`config.mk`:
```
export PLATFORM = ihp-sg13g2
export DESIGN_NAME = hilo_acc_unit
export DESIGN_NICKNAME = d
export VERILOG_FILES = /design/src/rtl/hilo_acc_unit.sv
export SDC_FILE = /design/constraint.sdc
export NUM_CORES = 1
export LEC_CHECK = 0
export BUFFER_PORTS_ARGS = -buffer_cell sg13g2_buf_4
export CAP_MARGIN = 20
export CELL_PAD_IN_SITES_DETAIL_PLACEMENT = 1
export CELL_PAD_IN_SITES_GLOBAL_PLACEMENT = 1
export CORE_ASPECT_RATIO = 1.5
export CORE_MARGIN = 17
export CORE_UTILIZATION = 40
export CTS_CLUSTER_SIZE = 6
export DETAILED_ROUTE_END_ITERATION = 12
export HOLD_SLACK_MARGIN = 0.1
export PLACE_DENSITY_LB_ADDON = 0.1
export SKIP_LAST_GASP = 1
export SYNTH_ARGS = -nofsm -noshare
export SYNTH_HDL_FRONTEND = slang
export SYNTH_SLANG_ARGS = --single-unit
```
`constraint.sdc`:
```
create_clock -name clk -period 0.8 [get_ports clk]
set_input_delay 0.08 -clock clk [delete_from_list [all_inputs] [get_ports clk]]
set_output_delay 0.08 -clock clk [all_outputs]
set_load 0.03 [all_outputs]
```
`src/rtl/hilo_acc_unit.sv`:
```
// rtl/hilo_acc_unit.sv - Hi/Lo register pair with LOAD/MOVE and optional two-step ACC/SUB (HILO_ACC_EN)
module hilo_acc_unit #(
    parameter int WIDTH = 32
) (
    input  logic               clk,
    input  logic               reset,
    input  logic               in_valid,
    output logic               in_ready,
    input  logic [1:0]         op,
    input  logic [2*WIDTH-1:0] DivAns,
    input  logic [WIDTH-1:0]   mt_data,
    input  logic               sel_hi,
    input  logic               sel_lo,
    output logic [WIDTH-1:0]   HiOut,
    output logic [WIDTH-1:0]   LoOut,
    output logic               busy,
    output logic               acc_ovf
);

    localparam logic [1:0] OP_LOAD = 2'b00;
    localparam logic [1:0] OP_ACC  = 2'b01;
    localparam logic [1:0] OP_SUB  = 2'b10;
    localparam logic [1:0] OP_MOVE = 2'b11;

    logic [WIDTH-1:0] hi_q, hi_d;
    logic [WIDTH-1:0] lo_q, lo_d;
    logic             accept;

    assign accept   = in_valid && in_ready;
    assign in_ready = !busy;
    assign HiOut    = hi_q;
    assign LoOut    = lo_q;

`ifdef HILO_ACC_EN

    typedef enum logic [1:0] {
        IDLE    = 2'b00,
        LO_STEP = 2'b01,
        HI_STEP = 2'b10
    } state_t;

    state_t             state_q, state_d;
    logic [2*WIDTH-1:0] opnd_q, opnd_d;
    logic               sub_q, sub_d;
    logic               cy_q, cy_d;
    logic               ovf_q, ovf_d;
    logic [WIDTH:0]     lo_sum;
    logic [WIDTH:0]     hi_sum;

    always_ff @(posedge clk or negedge reset) begin
        if (!reset) begin
            state_q <= IDLE;
        end else begin
            state_q <= state_d;
        end
    end

    always_comb begin
        state_d = state_q;
        case (state_q)
            IDLE:    if (accept && (op == OP_ACC || op == OP_SUB)) state_d = LO_STEP;
            LO_STEP: state_d = HI_STEP;
            HI_STEP: state_d = IDLE;
            default: state_d = IDLE;
        endcase
    end

    always_comb begin
        busy = (state_q != IDLE);
    end

    always_comb begin
        acc_ovf = ovf_q;
    end

    // Bit WIDTH of each partial result is the carry (ACC) or borrow (SUB) out of that half.
    always_comb begin
        if (sub_q) begin
            lo_sum = {1'b0, lo_q} - {1'b0, opnd_q[WIDTH-1:0]};
            hi_sum = {1'b0, hi_q} - {1'b0, opnd_q[2*WIDTH-1:WIDTH]} - {{WIDTH{1'b0}}, cy_q};
        end else begin
            lo_sum = {1'b0, lo_q} + {1'b0, opnd_q[WIDTH-1:0]};
            hi_sum = {1'b0, hi_q} + {1'b0, opnd_q[2*WIDTH-1:WIDTH]} + {{WIDTH{1'b0}}, cy_q};
        end
    end

    always_comb begin
        hi_d   = hi_q;
        lo_d   = lo_q;
        opnd_d = opnd_q;
        sub_d  = sub_q;
        cy_d   = cy_q;
        ovf_d  = ovf_q;
        case (state_q)
            IDLE: begin
                if (accept) begin
                    case (op)
                        OP_LOAD: begin
                            {hi_d, lo_d} = DivAns;
                            ovf_d        = 1'b0;
                        end
                        OP_MOVE: begin
                            if (sel_hi) hi_d = mt_data;
                            if (sel_lo) lo_d = mt_data;
                        end
                        default: begin
                            opnd_d = DivAns;
                            sub_d  = (op == OP_SUB);
                        end
                    endcase
                end
            end
            LO_STEP: begin
                lo_d = lo_sum[WIDTH-1:0];
                cy_d = lo_sum[WIDTH];
            end
            HI_STEP: begin
                hi_d  = hi_sum[WIDTH-1:0];
                ovf_d = ovf_q | hi_sum[WIDTH];
            end
            default: ;
        endcase
    end

    always_ff @(posedge clk or negedge reset) begin
        if (!reset) begin
            hi_q   <= '0;
            lo_q   <= '0;
            opnd_q <= '0;
            sub_q  <= 1'b0;
            cy_q   <= 1'b0;
            ovf_q  <= 1'b0;
        end else begin
            hi_q   <= hi_d;
            lo_q   <= lo_d;
            opnd_q <= opnd_d;
            sub_q  <= sub_d;
            cy_q   <= cy_d;
            ovf_q  <= ovf_d;
        end
    end

`else

    assign busy    = 1'b0;
    assign acc_ovf = 1'b0;

    // ACC and SUB are accepted and dropped so callers never stall.
    always_comb begin
        hi_d = hi_q;
        lo_d = lo_q;
        if (accept) begin
            case (op)
                OP_LOAD: {hi_d, lo_d} = DivAns;
                OP_MOVE: begin
                    if (sel_hi) hi_d = mt_data;
                    if (sel_lo) lo_d = mt_data;
                end
                default: ;
            endcase
        end
    end

    always_ff @(posedge clk or negedge reset) begin
        if (!reset) begin
            hi_q <= '0;
            lo_q <= '0;
        end else begin
            hi_q <= hi_d;
            lo_q <= lo_d;
        end
    end

`endif

endmodule

```
==> key figures, run 1 <==
Synth
  – Ys flop type: dfrbpq_1
  – Simple-Gate Fraction of Synth Area: 0.7055%
  – Synth Warn #: 1
  – Commonest cells post-synth: 127 x mux2_1, 64 x dfrbpq_1, 12 x buf_16
  – Main combinational cell family by area after synthesis: multiplexers
  – Mux cell area share after synthesis: 37.65%
  – Complex-gate fraction of the synthesized area: 0.2939%
  – Mean Syn Cell Area: 28.31 µm²
  – Synth top area cells: dfrbpq_1 51%, mux2_1 37%, buf_16 8.8%
  – Synth cell types: 12
  – Top-count cell post-synth: mux2_1
  – Seq/Total Area, Yosys: 50.79%
  – Flops & latches, synth: 64
  – Post-synth top area cell: dfrbpq_1
  – Share of the synthesized area in the top cell type: 50.79%
  – Xor-xnor portion of the synthesized cell area: 0%
  – Mapped Area: 6173 µm²
  – Syn Inst Count: 218

Critical path
  – Worst r2r path cells: 1
  – Worst Path Arrival: 640 ps
  – R2r setup slk: 340 ps
  – Startpoint Class: flop
  – Worst r2r src: HiOut[10]
  – CP Buf/Inv Count: 1
  – CP top delay family: flip-flops
  – Crit Path Category: reg -> out
  – CP required: 720 ps
  – Max incr delay on CP: 210 ps
  – CP startpoint: HiOut[5]
  – Slowest cell on crit path: dfrbpq_1
  – CP max FO: 2
  – Reg2reg end: HiOut[10]
  – Element type at the critical path end: output pin
  – Crit-path cells: buf_4

Route
  – Drt first pass iters: 4
  – WL final: 19430 µm
  – Vias: 2840
  – # DRC: 0
  – Metal4 Wirelength: 168 µm
  – Top Metal Used: Metal4
  – Post-route antenna net violation count: 0
  – Metal3 WL: 7221 µm
  – Wire length per cell: 37.51 µm
  – WL Metal2: 12040 µm
  – Initial DRC count: 136
  – Vias per inst: 5.483

Worst hold path
  – Min-Delay Path Class: in -> reg
  – Hold path depth: 3
  – Hold Path Sink: HiOut[17]
  – Hold Crit Start: DivAns[49]

CTS
  – Clk Latency, worst-skew pair: 290 ps
  – Clock root buffer master: buf_8
  – H-tree Lvls: 4
  – CTS max path bufs: 2
  – Number of clock sinks: 64
  – CTS clk-pin slew, worst paths: 30 ps
  – CTS tree: built
  – Cts repair resizes: 0
  – Num CTS Buffers: 17

STA
  – Relative slew slack: 93.26%
  – Pins Over Slew Limit: 0
  – Setup Viol. Count Final: 0
  – Minimum clock period: 716.7 ps
  – Skew final: 0 ps
  – Max Freq: 1.395 GHz
  – Worst slew pin tran: 169.0 ps
  – Final period utilization: 89.59%
  – RSZ-0062 raised after global routing: false
  – Final Hold Fails: 0
  – Max-fanout violation count: 1

Power and ir drop
  – Final Power: 12.75 mW
  – VDD IR-drop max: 24570 µV
  – Pwr Density: 1177 nW/µm²
  – Leakage: 343.2 nW

Die
  – Initial Util: 41.54%
  – Die Area: 25210 µm²
  – Num rows: 39
  – Top Ports: 170
  – Core area: 14860 µm²
  – Tap cells: 0
  – Die height: 186.1 µm
  – Die Wd: 135.4 µm

Place
  – # placed instances: 412
  – Port bufs: 166
  – RD Place Congestion: 0.5898
  – Post-detail-place hpwl: 12690 µm
  – Dpl cell area: 8626 µm²

Final layout
  – Number of diodes: 0
  – Post-route core utilization: 72.87%
  – Non-Filler Instances: 518
  – Final nets: 623
  – Share of layout cells above drive strength 1: 42.08%
  – FF+latch area: 3135 µm²
  – Final instance area: 10830 µm²
  – Layout area overhead: 75.43%
  – Multi-input gate area: 2386 µm²
  – Fillcell total: 754

GRT
  – Total track usage: 10.80%
  – First-pass GRT wire length: 28470 µm
  – Grt total ovfl: 0
  – Initial antenna violation count: 0
  – Vias in the first global route: 3318
  – Largest net degree at the start of global routing: 17

Status
  – Status: complete, but fails checks
  – Failing checks: fanout limit

Job
  – Max_cap viols: 0
-- cell families after synthesis --
kind of cell    Yosys count
mux                     128
flops                    64
buf+inv                  18
simple gates              4
compound gates            2
other cells               2
-- worst max-delay path by stage --
| stage | endpoint | slack, ps | cells after the start |
|---|---|---|---|
| finish | HiOut[5] | 80 | 1 |
| global route | HiOut[5] | 30 | 1 |
| CTS | HiOut[10] | 60 | 1 |
| detailed placement | LoOut[15] | -120 | 6 |
| global placement | HiOut[21] | -80 | 6 |
| floorplan | LoOut[10] | 70 | 5 |
-- placed cells by master, fill, tap and decap left out, drive strengths merged --
| cell | instances |
|---|---|
| nor2 | 1 |
| o21ai | 2 |
| nand2 | 1 |
| mux2 | 128 |
| buf | 228 |
| tielo | 2 |
| dlygate4sd3 | 89 |
| and3 | 2 |
| tiehi | 1 |
| dfrbpq | 64 |
-- power breakdown --
| group | internal [mW] | switching [mW] |
|---|---|---|
| Clock | 2.98 | 1.16 |
| Combinational | 1.75 | 1.37 |
| Sequential | 5.18 | 0.298 |
-- final cells by class --
cell class / instances / share of cell area (%)
Timing Repair Buffer: 300 / 41.89
Sequential cell: 64 / 28.95
Multi-Input combinational cell: 134 / 22.03
Clock buffer: 17 / 6.920
Tie cell: 3 / 0.2011
-- sequential cells by signal, summed over array words and instances (netlist names) --
name / count
HiOut: 32
LoOut: 32
-- per-layer routing --
layer / track usage (%) / vias up
Metal5: 0 / -
Metal4: 0.2012 / 0
Metal3: 14.59 / 24
Metal2: 30.14 / 1375
Metal1: - / 1441
-- repair_timing --
action | 4_1_cts | 5_1_grt
setup buffers | 0 | 0
hold buffers | 89 | 0
endpoints found under the hold margin | 64 | 0
-- worst min-delay path, delay by kind of cell --
family	cells	cell delay, ps
buffers and inverters	1	60
multiplexers	2	190
-- stage by stage --
stage | TNS [ps] | hold WS, ps | setup slack (ps)
floorplan | 0 | 177.0 | 67.51
global placement | -3878 | 311.0 | -78.09
detailed placement | -4955 | 312.3 | -124.9
CTS | 0 | 100.1 | 58.91
global route | 0 | 102.0 | 28.59
finish | 0 | 106.3 | 83.27
No activity file was read; power rests on OpenSTA's default activity.
==> inputs of run 2 (changes only) <==
Clock period 0.8 ns to 0.9 ns, I/O delays scaled along.
==> key figures, run 2 (synthesis gave the netlist of run 1 again) <==
Die
  – Top Ports: 170 (unchanged)
  – Die Area: 25210 µm² (unchanged)
  – Die Wd: 135.4 µm (unchanged)
  – Initial Util: 41.54% (unchanged)
  – Die height: 186.1 µm (unchanged)
  – Num rows: 39 (unchanged)
  – Core area: 14860 µm² (unchanged)
  – Tap cells: 0 (unchanged)

CTS
  – Number of clock sinks: 64 (unchanged)
  – CTS tree: built
  – Clk Latency, worst-skew pair: 290 ps (about the same)
  – Post-CTS setup buffers: 0 (unchanged)
  – Clock root buffer master: buf_8
  – H-tree Lvls: 4 (unchanged)
  – CTS clk-pin slew, worst paths: 30 ps (about the same)
  – Num CTS Buffers: 17 (unchanged)
  – CTS max path bufs: 2 (unchanged)
  – Cts repair resizes: 0 (unchanged)
  – Hold buffer count at CTS: 80 (-10%)

Final layout
  – Non-Filler Instances: 513 (-0.97%)
  – Most frequent cells in the layout: 174 x buf_4, 127 x mux2_1, 87 x dlygate4sd3_1
  – Number of diodes: 0 (unchanged)
  – Final nets: 618 (-0.80%)
  – Layout area overhead: 73.52%
  – Most common cell after layout, fill and taps aside: buf_4
  – Post-route core utilization: 72.08% (-0.79 points)
  – Share of layout cells above drive strength 1: 41.52% (-0.56 points)

Place
  – Port bufs: 166 (unchanged)
  – Post-detail-place hpwl: 12570 µm (-0.95%)
  – DP Worst Slack: -49.52 ps (+75.39 ps)
  – RD Place Congestion: 0.5931 (+0.56%)
  – # placed instances: 409 (-0.73%)

Route
  – Drt first pass iters: 4 (unchanged)
  – WL Metal2: 12120 µm (+0.61%)
  – Vias: 2924 (+3.0%)
  – Initial DRC count: 159 (+17%)
  – Metal4 Wirelength: 357 µm (+110%)
  – Wire length per cell: 38.46 µm (+2.5%)
  – WL final: 19730 µm (+1.5%)
  – Vias per inst: 5.700 (+4.0%)
  – Metal3 WL: 7257 µm (+0.50%)
  – # DRC: 0 (unchanged)
  – Post-route antenna net violation count: 0 (unchanged)

Critical path
  – Crit-path cells: buf_4
  – CP max FO: 2 (unchanged)
  – Slowest cell on crit path: dfrbpq_1
  – CP Buf/Inv Count: 1 (unchanged)
  – CP top delay family: flip-flops
  – Max incr delay on CP: 210 ps (about the same)
  – R2r setup slk: 450 ps (+110 ps)
  – Worst r2r path cells: 1 (unchanged)
  – CP required: 810 ps (+90 ps)
  – Crit Path Category: reg -> out
  – Startpoint Class: flop
  – Worst Path Arrival: 640 ps (about the same)
  – Element type at the critical path end: output pin
  – Worst r2r src: LoOut[4]
  – Reg2reg end: LoOut[4]

Job
  – Max_cap viols: 0 (unchanged)

GRT
  – First-pass GRT wire length: 27710 µm (-2.7%)
  – Initial antenna violation count: 0 (unchanged)
  – Vias in the first global route: 3236 (-2.5%)
  – Total track usage: 10.69% (-0.11 points)
  – Grt total ovfl: 0 (unchanged)
  – Largest net degree at the start of global routing: 17 (unchanged)

Status
  – Status: complete, but fails checks
  – Failing checks: fanout limit

Worst hold path
  – Hold Path Sink: HiOut[30]
  – Min-Delay Path Class: in -> reg
  – Hold Crit Start: DivAns[62]
  – Hold path depth: 3 (unchanged)

STA
  – Final period utilization: 81.21%
  – RSZ-0062 raised after global routing: false
  – Max-fanout violation count: 1 (unchanged)
  – Setup Viol. Count Final: 0 (unchanged)
  – Max Freq: 1.368 GHz
  – Setup ws final: 169.1 ps (+85.83 ps)
  – Skew final: 0 ps (unchanged)
  – Final Hold Fails: 0 (unchanged)
  – Worst slew pin tran: 176.8 ps (+7.796 ps)
  – Minimum clock period: 730.9 ps
  – Pins Over Slew Limit: 0 (unchanged)
  – Relative slew slack: 92.95% (-0.31 points)

Power and ir drop
  – Pwr Density: 1055 nW/µm² (-10%)
  – Final Power: 11.30 mW (-11%)
  – Leakage: 351.8 nW (+2.5%)
  – VDD IR-drop max: 17100 µV (-30%)
[run 2: cell types whose count changed in the layout (fill, tap and decap cells not counted)]
| cell | delta |
|---|---|
| buf_8 | -3 |
| buf_1 | +2 |
| buf_4 | -2 |
| dlygate4sd3_1 | -2 |
[run 2: report_power, final]
group / switching [mW] / total, mW / internal, mW
combinational: 1.22 / 2.76 / 1.53
sequential: 0.259 / 4.87 / 4.61
clock: 1.02 / 3.68 / 2.65
[run 2: area by class of cell]
type | count | area (µm²)
fill | 739 | 4150
timing repair buffer | 295 | 4418
multi-input combinational | 134 | 2386
tie | 3 | 21.77
clock buffer | 17 | 749.3
sequential | 64 | 3135
[run 2: how the worst max path moves through the flow]
stage / cells after the start / end / startpoint / slack, ps
2_1_floorplan: 5 / LoOut[10] / sel_lo / 160
3_3_place_gp: 6 / HiOut[20] / op[1] / -10
3_5_place_dp: 6 / HiOut[15] / op[1] / -50
4_1_cts: 1 / LoOut[17] / LoOut[17] / 180
5_1_grt: 1 / LoOut[17] / LoOut[17] / 130
6_report: 1 / LoOut[17] / LoOut[17] / 170
[run 2: stage by stage]
| step | hold slack, ps | area [µm²] | TNS, ps |
|---|---|---|---|
| floorplan | 187.0 | 6180 | 0 |
| global placement | 299.2 | 8540 | -115.4 |
| detailed placement | 298.3 | 8540 | -879.2 |
| CTS | 100.2 | 10600 | 0 |
| global route | 94.57 | 10710 | 0 |
| finish | 105.7 | 10710 | 0 |
[run 2: tightest hold or removal path, stage by stage]
cell and delay [ps]:
buf_4 60, mux2_1 90, mux2_1 100
[run 2: metal layers]
layer	global-route usage, %	share of wire (%)	vias up
Metal4	0.4023	1.8	0
Metal1	-	-	1439
Metal5	0	0	-
Metal3	13.82	37	40
Metal2	30.43	61	1445
==> inputs of run 3 (changes only) <==
Settings changed: ABC_AREA from default to 1, CORE_UTILIZATION 40 to 38.
Clock period 0.9 ns to 0.8 ns, I/O delays scaled along.
==> key figures, run 3 <==
Status
  – Status: complete, but fails checks
  – Failing checks: fanout limit

CTS
  – H-tree Lvls: 4 (unchanged)
  – CTS clk-pin slew, worst paths: 30 ps (about the same)
  – Clk Latency, worst-skew pair: 290 ps (about the same)
  – Num CTS Buffers: 17 (unchanged)
  – CTS max path bufs: 2 (unchanged)
  – Number of clock sinks: 64 (unchanged)
  – Clock root buffer master: buf_8
  – CTS tree: built

Critical path
  – Worst Path Arrival: 940 ps (+300 ps)
  – Startpoint Class: input port
  – Worst r2r path cells: 2 (+1)
  – CP required: 970 ps (+160 ps)
  – CP max FO: 2 (unchanged)
  – Crit Path Category: in -> reg
  – Worst r2r src: LoOut[12]
  – Element type at the critical path end: flop
  – Reg2reg end: LoOut[12]
  – R2r setup slk: 350 ps (-100 ps)
  – CP startpoint: mt_data[4]

Die
  – Die height: 201.6 µm (+8.3%)
  – Tap cells: 0 (unchanged)
  – Die Wd: 145.8 µm (+7.6%)
  – Initial Util: 39.33% (-2.2 points)
  – Num rows: 43 (+10%)
  – Top Ports: 170 (unchanged)
  – Core area: 18100 µm² (+22%)
  – Die Area: 29390 µm² (+17%)

Job
  – Max_cap viols: 0 (unchanged)

Worst hold path
  – Min-Delay Path Class: in -> reg
  – Hold Path Sink: LoOut[3]
  – Hold path depth: 5 (+2)
  – Hold Crit Start: DivAns[3]

Synth
  – Top-count cell post-synth: nand2_1
  – Syn Inst Count: 469 (+120%)
  – Synth Warn #: 1 (unchanged)
  – Synth cell types: 15 (+3)
  – Synth top area cells: dfrbpq_1 44%, nand2_2 18%, nand2_1 14%
  – Ys flop type: dfrbpq_1
  – Mapped Area: 7120 µm² (+15%)
  – Post-synth top area cell: dfrbpq_1
  – Flops & latches, synth: 64 (unchanged)
  – Share of the synthesized area in the top cell type: 44.04% (-6.8 points)
  – Mean Syn Cell Area: 15.18 µm² (-46%)
  – Commonest cells post-synth: 137 x nand2_1, 120 x nand2_2, 100 x nand3_1
  – Seq/Total Area, Yosys: 44.04% (-6.8 points)

Place
  – Port bufs: 166 (unchanged)
  – Post-detail-place hpwl: 16920 µm (+35%)
  – RD Place Congestion: 0.5371 (-9.4%)

Power and ir drop
  – Leakage: 424.1 nW (+21%)
  – Pwr Density: 1049 nW/µm² (-0.56%)
  – Final Power: 12.97 mW (+15%)
  – VDD IR-drop max: 15370 µV (-10%)

STA
  – Minimum clock period: 765.5 ps
  – Worst slew pin tran: 194.4 ps (+17.63 ps)
  – Hold_ws: 100.4 ps (-5.224 ps)
  – Final Hold Fails: 0 (unchanged)
  – Max-fanout violation count: 1 (unchanged)
  – Final period utilization: 95.69%
  – Skew final: 0 ps (unchanged)
  – Relative slew slack: 92.25% (-0.70 points)
  – Max Freq: 1.306 GHz
  – Pins Over Slew Limit: 0 (unchanged)
  – RSZ-0062 raised after global routing: false
  – Setup Viol. Count Final: 0 (unchanged)

Final layout
  – Most frequent cells in the layout: 182 x buf_4, 137 x nand2_1, 120 x nand2_2
  – Most common cell after layout, fill and taps aside: buf_4
  – Post-route core utilization: 68.28% (-3.8 points)
  – Layout area overhead: 73.60% (about the same)
  – Number of diodes: 0 (unchanged)
  – Final nets: 893 (+44%)
  – Share of layout cells above drive strength 1: 46.19% (+4.7 points)

Route
  – WL final: 23980 µm (+22%)
  – Post-route antenna net violation count: 0 (unchanged)
  – Metal3 WL: 9028 µm (+24%)
  – Metal4 Wirelength: 1207 µm (+240%)
  – Vias: 4307 (+47%)
  – WL Metal2: 13740 µm (+13%)
  – Vias per inst: 5.466 (-4.1%)
  – # DRC: 0 (unchanged)
  – Drt first pass iters: 4 (unchanged)
  – Initial DRC count: 286 (+80%)
  – Wire length per cell: 30.43 µm (-21%)

GRT
  – First-pass GRT wire length: 36230 µm (+31%)
  – Largest net degree at the start of global routing: 17 (unchanged)
  – Vias in the first global route: 4819 (+49%)
  – Total track usage: 11.20% (+0.51 points)
  – Initial antenna violation count: 0 (unchanged)
  – Grt total ovfl: 0 (unchanged)
-- run 3: cell count changes in the layout (fill, tap and decap cells not counted), moves of 2 or more --
cell,previous run,this run
buf_2,7,14
nand2_1,0,137
buf_8,14,30
o21ai_1,2,0
dlygate4sd3_1,87,94
buf_4,174,182
and3_1,2,0
mux2_1,127,0
inv_1,0,2
buf_1,14,22
nand3_1,0,100
nand2_2,1,120
-- run 3: how the worst max path moves through the flow --
| stage | end | slack (ps) | depth (start not counted) |
|---|---|---|---|
| after CTS | LoOut[12] | 50 | 1 |
| after detailed placement | LoOut[5] | -170 | 8 |
| after floorplan | HiOut[0] | 30 | 8 |
| after global placement | LoOut[4] | -140 | 7 |
| final | LoOut[4] | 30 | 6 |
| after global routing | LoOut[2] | 10 | 6 |
-- run 3: what timing repair did --
action                                 in CTS  in global routing
hold buffers                               94                  0
endpoints found under the hold margin      66                  0
setup buffers                               0                  0
resized for setup                           0                  0
-- run 3: stage by stage --
step | cells | setup TNS (ps) | cell area, µm² | worst slack, ps
after floorplan | 470 | 0 | 7127 | 26.94
after global placement | 677 | -5904 | 10080 | -143.2
after detailed placement | 677 | -7552 | 10080 | -169.8
after CTS | 788 | 0 | 12360 | 53.33
after global routing | 788 | 0 | 12360 | 13.53
final | 788 | 0 | 12360 | 34.51
-- run 3: layout make-up --
type                       count  area (µm²)
sequential                    64        3135
timing repair buffer         342        5193
clock buffer                  17       749.3
inverter                       2       10.89
fill                        1107        5741
tie                            3       21.77
multi-input combinational    360        3250
-- run 3: routing by layer --
metal / vias up / GRT usage (%) / part of all wire (%)
Metal3: 97 / 14.97 / 38
Metal4: 0 / 1.074 / 5.0
Metal2: 2020 / 30.69 / 57
Metal5: - / 0 / 0
Metal1: 2190 / - / -
-- run 3: critical path, stage by stage --
cell	delay (ps)
dlygate4sd3_1	380
buf_4	110
nand3_1	140
nand2_1	90
nand3_1	110
nand2_2	40
-- run 3: kinds of logic after synthesis --
family	after synthesis	share of synthesized area, %
AND/OR/NAND/NOR	358	45.23
other	2	0.2039
XOR/XNOR	2	0.4077
buffers and inverters	43	10.12
flip-flops	64	44.04
-- run 3: power breakdown --
part           internal, mW  switching, mW
sequential             5.15          0.327
clock                  2.99           1.14
combinational          1.74           1.62
total                  9.87           3.09
